## config.mk

```make
export PLATFORM = asap7
export DESIGN_NAME = ula_controle
export DESIGN_NICKNAME = d
export VERILOG_FILES = /design/src/rtl/ula_controle.sv
export SDC_FILE = /design/constraint.sdc
export NUM_CORES = 1
export LEC_CHECK = 0
export BUFFER_PORTS_ARGS = -buffer_cell BUFx4_ASAP7_75t_R
export CORE_MARGIN = 1.2
export CORE_UTILIZATION = 40
export CORNER = TC
export CTS_BUF_LIST = BUFx8_ASAP7_75t_R
export CTS_CLUSTER_SIZE = 12
export DETAILED_ROUTE_END_ITERATION = 8
export GPL_ROUTABILITY_DRIVEN = 0
export GPL_TIMING_DRIVEN = 0
export PLACE_DENSITY = 0.57
export SYNTH_ARGS = -nofsm -noshare
export SYNTH_HDL_FRONTEND = slang
export SYNTH_SLANG_ARGS = --single-unit
```

## constraint.sdc

```tcl
# times in ps, capacitances in fF
create_clock -name clk -period 260 [get_ports clk]
set_input_delay 13 -clock clk [delete_from_list [all_inputs] [get_ports clk]]
set_output_delay 13 -clock clk [all_outputs]
set_load 2 [all_outputs]
```

## src/rtl/ula_controle.sv

```systemverilog
// Multi-cycle sequencer driving the shared ula from a private 4-entry register bank.
// Optional build macro ULA_CTRL_FAST_EN drops the EXEC state for a single-cycle ula.
module ula_controle #(
  parameter int WIDTH = 8
) (
  input  logic             clk,
  input  logic             reset,
  input  logic             instr_valid,
  output logic             instr_ready,
  input  logic [15:0]      instr,
  output logic [2:0]       ULAControl,
  output logic [WIDTH-1:0] scrA,
  output logic [WIDTH-1:0] scrB,
  input  logic [WIDTH-1:0] ULAResult,
  input  logic             Z,
  output logic             done,
  output logic [WIDTH-1:0] result_out,
  output logic             z_out,
  input  logic [1:0]       dbg_addr,
  output logic [WIDTH-1:0] dbg_data
);

  typedef enum logic [1:0] {IDLE, READ, EXEC, WRITE} state_t;

  state_t           state;
  logic [WIDTH-1:0] regs [4];
  logic [1:0]       rd;
  logic             instr_unused;

  assign instr_unused = ^instr[5:0];
  assign instr_ready  = (state == IDLE);
  assign dbg_data     = regs[dbg_addr];

  // result_out doubles as the captured-result register; the bank is written
  // from it on the WRITE edge, so writeback is visible the cycle after WRITE.
  always_ff @(posedge clk or posedge reset) begin
    if (reset) begin
      state      <= IDLE;
      ULAControl <= '0;
      scrA       <= '0;
      scrB       <= '0;
      result_out <= '0;
      z_out      <= 1'b0;
      done       <= 1'b0;
      rd         <= '0;
      for (int i = 0; i < 4; i++) regs[i] <= '0;
    end else begin
      done <= 1'b0;
      case (state)
        IDLE: begin
          if (instr_valid) begin
            rd <= instr[11:10];
            if (instr[15]) begin
              result_out <= WIDTH'(instr[7:0]);
              z_out      <= (instr[7:0] == 8'd0);
              done       <= 1'b1;
              state      <= WRITE;
            end else begin
              ULAControl <= instr[14:12];
              scrA       <= regs[instr[9:8]];
              scrB       <= regs[instr[7:6]];
              state      <= READ;
            end
          end
        end
        READ: begin
`ifdef ULA_CTRL_FAST_EN
          result_out <= ULAResult;
          z_out      <= Z;
          done       <= 1'b1;
          state      <= WRITE;
`else
          state      <= EXEC;
`endif
        end
        EXEC: begin
          result_out <= ULAResult;
          z_out      <= Z;
          done       <= 1'b1;
          state      <= WRITE;
        end
        WRITE: begin
          regs[rd] <= result_out;
          state    <= IDLE;
        end
        default: state <= IDLE;
      endcase
    end
  end

endmodule

```

# After elaboration in Yosys (flattened, before gate mapping)

Index checks and enable logic that the tools add are counted.

Bits in registers: 65
Logic and storage cells: 58

$lt $le $gt $ge: 5
Eq/ne operators: 5
Mux-type cells: 24
Bitwise logic cells: 5
Reductions and logical operators: 7

Operator list:

| kind                                                                    | number |
|---|---|
| 8-bit 2-to-1 mux                                                        | 9 |
| 8-bit binary-select mux with 2-bit select                               | 3 |
| 32-bit bitwise mux                                                      | 1 |
| 8-bit demux with 2-bit select                                           | 1 |
| 8-bit case mux with 2 select lines                                      | 1 |
| 3-bit greater-or-equal comparator, second input constant                | 4 |
| 2-bit inverter with 3-bit output                                        | 4 |
| 8-bit zero test                                                         | 1 |
| 2-bit case mux with 4 select lines                                      | 1 |
| 3-bit AND reduction                                                     | 2 |
| 2-bit equality test, second input constant                              | 2 |
| 1-bit 2-to-1 mux                                                        | 4 |
| 2-bit 2-to-1 mux                                                        | 2 |
| 1-bit case mux with 2 select lines                                      | 2 |
| 3-bit by 1-bit < comparator with 1-bit output, second input constant    | 1 |
| 2-bit by 1-bit equality test with 1-bit output, second input constant   | 1 |
| 2-bit zero test                                                         | 1 |
| 2-bit by 1-bit inequality test with 1-bit output, second input constant | 1 |
| 2-bit inequality test, second input constant                            | 1 |
| 2-bit AND reduction                                                     | 1 |
| 2-bit nonzero test                                                      | 1 |
| 1-bit logical AND                                                       | 1 |
| 1-bit inverter                                                          | 1 |

# Logic depth before layout (Yosys ltp)

Gate-level depths: netlist of run 1.

Depth in word-level cells: 6
Mapped depth: 7
Gate-level depth less buffers: 4

# Worst setup path before layout of run 1

OpenSTA, ideal clock, no wires.

Path type: register -> register
Start: reg state[1]
End: reg scrA[7]
Setup time: 18.9 ps
Arrival time: 218.9 ps
Required time: 241.1 ps
Setup slack: 22.2 ps
Stages on the path, launching flop included: 6
Path buffers: 1
Cell sequence: DFFASRHQNx1 -> NAND3x2 -> OR2x2 -> BUFx6f -> OR3x1 -> OA21x2

Word-level cells in the longest chain between the ends: 2

Ends and longest elaborated chain:

| item                          | RTL line | RTL |
|---|---|---|
| from (decl)                   | 25       | `state_t state;` |
| from (signal assigned)        | 38       | `state <= IDLE;` |
| from (signal assigned)        | 57       | `state <= WRITE;` |
| from (signal assigned)        | 62       | `state <= READ;` |
| 2-bit zero test               | 49       | `case (state)` |
| 3-bit AND reduction (no line) | n/a      |  |
| to (signal assigned)          | 60       | `scrA <= regs[instr[9:8]];` |
| to (decl)                     | 12       | `output logic [WIDTH-1:0] scrA,` |

Every way passes these cells.
A chain may end at the register's enable or synchronous reset.

# Worst setup path in the final report of run 1

Start: reg regs[6] (netlist bit)
End: out dbg_data[6]

Word-level cells in the longest chain between the ends: 3

Ends and longest elaborated chain:

| item                                                | RTL line | RTL |
|---|---|---|
| from (decl)                                         | 26       | `logic [WIDTH-1:0] regs [4];` |
| from (signal, indexed assignment)                   | 83       | `regs[rd] <= result_out;` |
| 8-bit binary-select mux with 2-bit select           | 32       | `assign dbg_data = regs[dbg_addr];` |
| 8-bit 2-to-1 mux (implied by the code) (2 in a row) | 32       |  |
| to (decl)                                           | 20       | `output logic [WIDTH-1:0] dbg_data` |

Every way passes these cells. The select of a mux whose other input is x is not followed.

==> results of run 1 <==
-- flip-flops by register name (all words and copies together), names as in the netlist --
signal and count:
regs 32, result_out 8, scrA 8, scrB 8, ULAControl 3, rd 2
state 2, done 1, z_out 1
-- logic make-up after synthesis --
family,Yosys count,share of synthesized area
AO/OA/AOI/OAI,137,0.2559
AND/OR/NAND/NOR,128,0.2072
buffers and inverters,80,0.09177
flip-flops,65,0.4444
other,1,0.0007889
-- power by group --
group,internal (mW),switching [mW]
clock,0.141,0.123
combinational,0.502,0.403
sequential,0.527,0.117
-- routing by layer --
metal / GRT usage / share of wire / up-vias
M1: - / - / 1599
M2: 0.1722 / 0.41 / 2298
M3: 0.1548 / 0.48 / 195
M4: 0.03129 / 0.080 / 41
M5: 0.02497 / 0.030 / 0
M6: 0 / 0 / 0
M7: 0 / 0 / -
-- through the flow --
step	TNS, ps	setup slack (ps)
after floorplan	0	22.20
after global placement	0	0.1492
after detailed placement	-11.90	-1.795
after CTS	0	10.84
after global routing	0	1.079
final	0	10.09
-- worst paths after layout --
path | from | endpoint | slack, ps
min in group asynchronous | reset | rd[0] | 11
worst min-delay path | instr[11] | rd[1] | 5
max in group asynchronous | reset | regs[9] | 180
worst max-delay path | regs[6] | dbg_data[6] | 10
worst max register to register | state[1] | scrB[0] | 10
worst min register to register | scrA[7] | scrA[7] | 72
-- worst min-delay path, stage by stage --
cell and delay [ps]:
BUFx2 15, BUFx4 24, OA21x2 23
-- cell usage in the layout, fill, tap and decap left out, types with 18 or more instances in the layout --
cell type / count
BUFx2: 18
DFFASRHQNx1: 65
OA211x2: 40
TIEHIx1: 65
INVx1: 51
OR3x1: 28
AO21x1: 26
BUFx4: 65
OA21x2: 71
NAND2x1: 85
-- area by class of cell --
cell class,count,area (sq um),area share
Buffer,27,2.756,0.03891
Clock buffer,10,1.750,0.02471
Clock inverter,6,0.5103,0.007206
Inverter,53,2.347,0.03315
Multi-Input combinational cell,265,25.68,0.3626
Sequential cell,65,24.64,0.3480
Tap cell,86,2.508,0.03541
Tie cell,65,2.843,0.04015
Timing Repair Buffer,73,7.786,0.1099
-- what timing repair did --
item | 4_1_cts | 5_1_grt
hold buffers | 5 | 0
endpoints found under the setup margin | 10 | 0
endpoints found under the hold margin | 13 | 0
setup buffers | 1 | 0
==> reports/metrics.csv, run 1 <==
metric,value,unit
grtUsageTotal,0.07827,
grt_first_pass_wirelength,1943,um
worst_skew_pair.late_latency,54,ps
dr_total_vias,4133,
path_cells,NAND2x1 > OA211x2 > AO21x1 > BUFx4,
die_height,14.17,um
powerDensity,25590,nW/um^2
status,completed,
rsz0062_at_grt,no,
wl_m2,499,um
period_minus_slack,249.9,ps
hold_path.class,input pin to flop,
max_stage_delay,78,ps
place_inst,628,
synth_cell_types,20,
leakage,52.61,nW
grt_max_degree,31,
critPathTopFamily,flip-flops,
grt_pass1_vias,3834,
m3_length,595,um
synth_top_cells_by_area,"DFFASRHQNx1 44%, NAND2x1 13%, OA21x2 13%, OA211x2 8.4%, OR3x1 4.4%",
clockRootBuffer,BUFx8,
diodes,0,
m4_length,99,um
synth_seq_cells,65,
worstRegToRegCells,6,
cp_slowest_cell,DFFASRHQNx1,
worstSetupPathType,flop to primary output,
end_kind,primary output,
worstPathArrival,237,ps
post-route-util,0.5205,
routed_wl,1232,um
clk_path_buf_depth,2,
viasPerCell,6.358,
cp_max_fo,4,
finalClockSkew,3.392,ps
area_growth_syn_to_layout,27.71,%
fp.coreArea,136.0,sq um
start_util,0.4076,
wl_per_cell,1.895,um
relSlewSlack,0.7880,
yosys_warnings,1,
cts_made_buffers,9,
final_cell_count_no_fill,650,
hold-worst-slack,5.046,ps
drc,0,
grt_remaining_overflow,0,
vdd_drop_max,7.674,mV
yosysTopAreaCell,DFFASRHQNx1,
cp_data_required_time,247,ps
rows,43,
cts_tree,built,
ys_seq_area_frac,0.4444,
fillers,759,
max_freq,4.001,GHz
worst_pin_slew,67.85,ps
clkSinkCount,65,
async_flop_share,1.000,
hold_depth,3,
synth_area_per_cell,0.1349,sq um
hold_viol,0,
htree_levels,3,
critical_path_depth,4,
post_cts_resized,0,
hpwlAfterDp,984.4,um
setup-violations-final,0,
ys.flop_type,DFFASRHQNx1,
drt_iter0_drc,110,
drv_slew,0,
cap_violations,0,
cts.clk_slew.worst_paths,16,ps
ant_nets,0,
drive_above_1_share,0.4167,
pin_count,68,
yosysMostFrequentCell,NAND2x1,
dr.pass1.iters,3,
power.total,1.812,mW
synthTopCellsByCount,"85 x NAND2x1, 71 x OA21x2, 65 x DFFASRHQNx1, 52 x INVx1, 40 x OA211x2",
synthesis.area,55.45,sq um
io_buffers,65,
start_kind,flop,
synth_top_area_share,0.4444,
critPathBufInv,1,
final_net_count,589,
dieArea,200.9,sq um
finalCritPeriodShare,0.9612,
final_area,70.82,sq um
netlist_instances,411,
die_x,14.17,um
dpl_cell_area,68.04,sq um
(Power assumes the default switching activity.)
==> run 2: changes to the inputs <==
--- a/config.mk
+++ b/config.mk
@@ -15,6 +15,7 @@
 export GPL_ROUTABILITY_DRIVEN = 0
 export GPL_TIMING_DRIVEN = 0
 export PLACE_DENSITY = 0.57
+export RECOVER_POWER = 100
 export SYNTH_ARGS = -nofsm -noshare
 export SYNTH_HDL_FRONTEND = slang
 export SYNTH_SLANG_ARGS = --single-unit
==> run 2 against run 1 <==
Effect of this change:
- utilization shrank 0.40 points
- critical path type unchanged
- maximum frequency is essentially flat
- setup slack is essentially flat
- hold slack is essentially flat
- critical endpoint unchanged
- critical path depth is the same
==> reports/metrics.csv, run 2 (synthesis results as in run 1) <==
metric,value,unit,change
finalCritPeriodShare,0.9612,,about the same
worstSetupPathType,flop to primary output,,
diodes,0,,unchanged
cts_tree,built,,
grt_first_pass_wirelength,1943,um,unchanged
powerDensity,25730,nW/um^2,+0.52%
hpwlAfterDp,984.4,um,unchanged
leakage,51.64,nW,-1.9%
clkSinkCount,65,,unchanged
dr_total_vias,4139,,+0.15%
max_freq,4.001,GHz,about the same
viasPerCell,6.368,,+0.15%
cp_max_fo,4,,unchanged
crit_start,regs[6],,
htree_levels,3,,unchanged
critPathBufInv,1,,unchanged
grt_remaining_overflow,0,,unchanged
io_buffers,65,,unchanged
hp-start,instr[11],,
ant_nets,0,,unchanged
start_util,0.4076,,unchanged
p_switching,0.6420,mW,-0.17%
dieArea,200.9,sq um,unchanged
hold_viol,0,,unchanged
routed_wl,1233,um,about the same
status,completed,,
swShare,0.3551,,about the same
cp_slowest_cell,DFFASRHQNx1,,
regMostFlops,regs,,
cts_made_buffers,9,,unchanged
post_cts_resized,0,,unchanged
fp.coreArea,136.0,sq um,unchanged
area_growth_syn_to_layout,26.74,%,
grt_pass1_vias,3834,,unchanged
hold-worst-slack,5.047,ps,+0.0007100 ps
worst_pin_slew,135.8,ps,+67.96 ps
max_stage_delay,78,ps,about the same
grtUsageTotal,0.07827,,unchanged
power_frac_comb,0.498,,about the same
drv_slew,0,,unchanged
die_x,14.17,um,unchanged
drive_above_1_share,0.4131,,-0.003546
path_cells,NAND2x1 > OA211x2 > AO21x1 > BUFx4,,
cap_violations,0,,unchanged
pin_count,68,,unchanged
rows,43,,unchanged
relSlewSlack,0.5756,,-0.2124
worstPathArrival,237,ps,about the same
setup-violations-final,0,,unchanged
cts.clk_slew.worst_paths,16,ps,about the same
critPathTopFamily,flip-flops,,
start_kind,flop,,
clk_path_buf_depth,2,,unchanged
seq_power_share,0.356,,about the same
finalClockSkew,3.393,ps,+0.0003100 ps
r2r_start,state[1],,
hold_path.class,input pin to flop,,
wl_per_cell,1.897,um,about the same
final_net_count,589,,unchanged
drt_iter0_drc,96,,-13%
final.setup.tns,0,ps,unchanged
drc,0,,unchanged
clockRootBuffer,BUFx8,,
p_clk_frac,0.146,,about the same
dr.pass1.iters,3,,unchanged
post-route-util,0.5166,,-0.003965
vdd_drop_max,7.673,mV,about the same
grt_max_degree,31,,unchanged
cp_data_required_time,247,ps,about the same
worst_skew_pair.late_latency,54,ps,about the same
largest_register_ff_count,32,,unchanged
intPower,1.166,mW,-0.30%
rsz0062_at_grt,no,,
fin_ws,10.08,ps,-0.008700 ps
layout_commonest_cell,NAND2x1,,
period_minus_slack,249.9,ps,+0.008700 ps
power.total,1.808,mW,-0.25%
die_height,14.17,um,unchanged
end_kind,primary output,,
final_cell_mix,"85 x NAND2x1, 71 x OA21x2, 65 x DFFASRHQNx1, 65 x TIEHIx1, 65 x BUFx4",,
pre_cts_slack,-1.795,ps,unchanged
run 2: timing repair:
item,in CTS,in global routing
hold buffers,5,0
setup buffers,1,0
endpoints found under the hold margin,13,0
endpoints found under the setup margin,10,0
run 2: cell type report:
| cell class | count | area [sq um] |
|---|---|---|
| inverters | 53 | 2.318 |
| multi-input cells | 265 | 25.68 |
| tie cells | 65 | 2.843 |
| clock inverters | 6 | 0.5103 |
| clock buffers | 10 | 1.750 |
| fillers | 762 | 65.77 |
| well taps | 86 | 2.508 |
| plain buffers | 27 | 2.741 |
| repair buffers | 73 | 7.290 |
| flip-flops and latches | 65 | 24.64 |
run 2: worst min-delay path, cell delays in order:
cell and delay (ps):
BUFx2 15, BUFx4 24, OA21x2 23
run 2: power groups by stage:
| stage | registers (mW) | logic (mW) | clock network, mW |
|---|---|---|---|
| 2_1_floorplan | 0.639 | 0.672 | 0 |
| 5_1_grt | 0.653 | 0.947 | 0.278 |
| 6_report | 0.644 | 0.900 | 0.264 |
| 3_5_place_dp | 0.657 | 0.895 | 0 |
| 3_3_place_gp | 0.656 | 0.886 | 0 |
| 4_1_cts | 0.644 | 0.911 | 0.268 |
run 2: path summary, 6_finish.rpt:
check                      cells after the start  slack (ps)          end
setup / recovery                               4          10  dbg_data[6]
hold / removal                                 3           5        rd[1]
setup reg to reg                               6          11      scrB[0]
hold reg to reg                                2          72      scrA[7]
max in group asynchronous                      5         123      regs[9]
min in group asynchronous                      4          20        rd[0]
run 2: layer usage:
metal,vias up,part of all wire,GRT usage,routed length [um]
M1,1599,-,-,-
M2,2300,0.40,0.1722,499
M6,0,0,0,0
M5,0,0.031,0.02497,38
M7,-,0,0,0
M3,197,0.48,0.1548,595
M4,43,0.081,0.03129,100
run 2: stage by stage:
| stage | area (sq um) | cells |
|---|---|---|
| final | 70.28 | 650 |
| after CTS | 70.82 | 650 |
| after floorplan | 58.25 | 475 |
| after detailed placement | 68.04 | 628 |
| after global placement | 67.39 | 626 |
| after global routing | 70.28 | 650 |
==> run 3: changes to the inputs <==
--- a/config.mk
+++ b/config.mk
@@ -6,10 +6,10 @@
 export NUM_CORES = 1
 export LEC_CHECK = 0
 export BUFFER_PORTS_ARGS = -buffer_cell BUFx4_ASAP7_75t_R
-export CORE_MARGIN = 1.2
+export CORE_ASPECT_RATIO = 1.4
+export CORE_MARGIN = 1
 export CORE_UTILIZATION = 40
 export CORNER = TC
-export CTS_BUF_LIST = BUFx8_ASAP7_75t_R
 export CTS_CLUSTER_SIZE = 12
 export DETAILED_ROUTE_END_ITERATION = 8
 export GPL_ROUTABILITY_DRIVEN = 0
==> run 3 against run 2 <==
Effect of this change:
- first-iteration DRC count up 11%
- critical endpoint is now regs[18]
- die area shrank 5.2%
- sequential power decreased by 3.1%
- final cell count grew 5.4%
- clock power shrank 17%
- highest routed layer unchanged
==> reports/metrics.csv, run 3 (synthesis results as in run 1) <==
metric,value,unit,change
powerDensity,25030,nW/um^2,-2.7%
r2r-end,regs[18],,
hold_viol,0,,unchanged
post-route-util,0.5277,,+0.01114
start_kind,flop,,
routed_wl,1242,um,+0.73%
reg2reg_setup_slack,7,ps,-3 ps
wl_per_cell,1.813,um,-4.4%
final_cell_mix,"85 x NAND2x1, 74 x BUFx4, 71 x OA21x2",,
max_stage_delay,63,ps,-15 ps
worstPathArrival,298,ps,+62 ps
cts_tree,built,,
rows,51,,+19%
fillers,811,,+6.4%
worstSetupPathType,flop to flop,,
largest_register_ff_count,32,,unchanged
cap_violations,0,,unchanged
cts.clk_slew.worst_paths,24,ps,+8 ps
r2r_start,state[0],,
viasPerCell,6.032,,-5.3%
start_util,0.4075,,about the same
drv_slew,0,,unchanged
rsz0062_at_grt,no,,
end_kind,flop,,
dr.pass1.iters,4,,+1
drc,0,,unchanged
critPathBufInv,3,,+2
ant_nets,0,,unchanged
layout_commonest_cell,NAND2x1,,
critical_path_depth,6,,+2
grt_max_degree,32,,+3.2%
io_buffers,65,,unchanged
period_minus_slack,252.7,ps,+2.779 ps
dr_total_vias,4132,,-0.17%
grt_first_pass_wirelength,1961,um,+0.93%
cp_slowest_cell,DFFASRHQNx1,,
max_freq,3.957,GHz,-1.1%
cts_made_buffers,9,,unchanged
clk_path_buf_depth,2,,unchanged
multi_input_area,25.68,sq um,unchanged
final_cell_count_no_fill,685,,+5.4%
worst_pin_slew,142.5,ps,+6.661 ps
vdd_drop_max,6.164,mV,-20%
fp.coreArea,136.1,sq um,about the same
hpwlAfterDp,992.5,um,+0.82%
grt_pass1_vias,3919,,+2.2%
clkSinkCount,65,,unchanged
finalClockSkew,4.836,ps,+1.443 ps
crit_start,state[0],,
die_x,11.95,um,-16%
hold_depth,3,,unchanged
diodes,0,,unchanged
worst_skew_pair.late_latency,64,ps,+9 ps
die_height,15.93,um,+12%
hold_path.class,input pin to flop,,
grtUsageTotal,0.08329,,+0.005018
endpoint,regs[18],,
worstRegToRegCells,6,,unchanged
finalCritPeriodShare,0.9719,,+0.01069
leakage,52.72,nW,+2.1%
area_growth_syn_to_layout,29.50,%,
critPathTopFamily,buffers and inverters,,
setup-violations-final,0,,unchanged
dieArea,190.4,sq um,-5.2%
drive_above_1_share,0.4322,,+0.01913
grt_remaining_overflow,0,,unchanged
path_cells,BUFx6f > NOR2x1 > AND3x1 > BUFx3 > BUFx2 > OA21x2,,
pin_count,68,,unchanged
status,completed,,
drt_iter0_drc,107,,+11%
final_net_count,608,,+3.2%
cp_max_fo,10,,+6
place_inst,644,,+2.5%
regArea,24.64,sq um,unchanged
regMostFlops,regs,,
relSlewSlack,0.5548,,-0.02082
htree_levels,3,,unchanged
cp_data_required_time,306,ps,+59 ps
clockRootBuffer,BUFx4,,
run 3: tightest hold or removal path: cells and delay by family:
kind,cells,cell delay [ps]
compound gates,1,27
buf+inv,1,25
simple gates,1,20
run 3: layer usage:
| metal | GRT usage | share of wire | vias to the layer above | wire length [um] |
|---|---|---|---|---|
| M6 | 0 | 0 | 0 | 0 |
| M3 | 0.1843 | 0.55 | 189 | 682 |
| M5 | 0.02484 | 0.028 | 0 | 35 |
| M7 | 0 | 0 | - | 0 |
| M4 | 0.02310 | 0.072 | 39 | 90 |
| M1 | - | - | 1637 | - |
| M2 | 0.1708 | 0.35 | 2267 | 433 |
run 3: worst min path at each step:
stage	startpoint	end	slack (ps)
2_1_floorplan	instr_valid	state[0]	24
3_3_place_gp	instr[10]	rd[0]	48
3_5_place_dp	reset	scrA[3]	42
4_1_cts	reset	scrA[3]	4
5_1_grt	instr[15]	ULAControl[1]	3
6_report	instr[15]	ULAControl[2]	6
run 3: final cells by class:
| class | count | share of cell area |
|---|---|---|
| buffer | 27 | 0.03817 |
| clock inverter | 5 | 0.006294 |
| multi-input combinational | 265 | 0.3576 |
| timing repair buffer | 92 | 0.1235 |
| sequential | 65 | 0.3431 |
| tie | 65 | 0.03959 |
| tap | 102 | 0.04142 |
| inverter | 53 | 0.03228 |
| clock buffer | 11 | 0.01807 |
run 3: through the flow:
step	cell area, sq um	setup slack [ps]	power (mW)	hold slack [ps]	TNS [ps]
global route	71.81	0.9355	1.869	3.017	0
global placement	67.86	-0.8799	1.539	47.69	-2.063
detailed placement	68.45	-1.303	1.550	41.64	-4.839
floorplan	58.25	22.20	1.311	23.51	0
CTS	71.33	0.4171	1.781	4.057	0
finish	71.81	7.299	1.798	5.825	0
run 3: timing repair:
item,4_1_cts,5_1_grt
setup endpoints to repair,16,7
setup buffers,3,11
resized for setup,0,1
hold buffers,11,0
hold endpoints to repair,23,0
pin swaps,0,0
run 3: where the power goes:
part / internal [mW] / switching [mW]
Clock: 0.101 / 0.117
Combinational: 0.530 / 0.425
Sequential: 0.524 / 0.0997
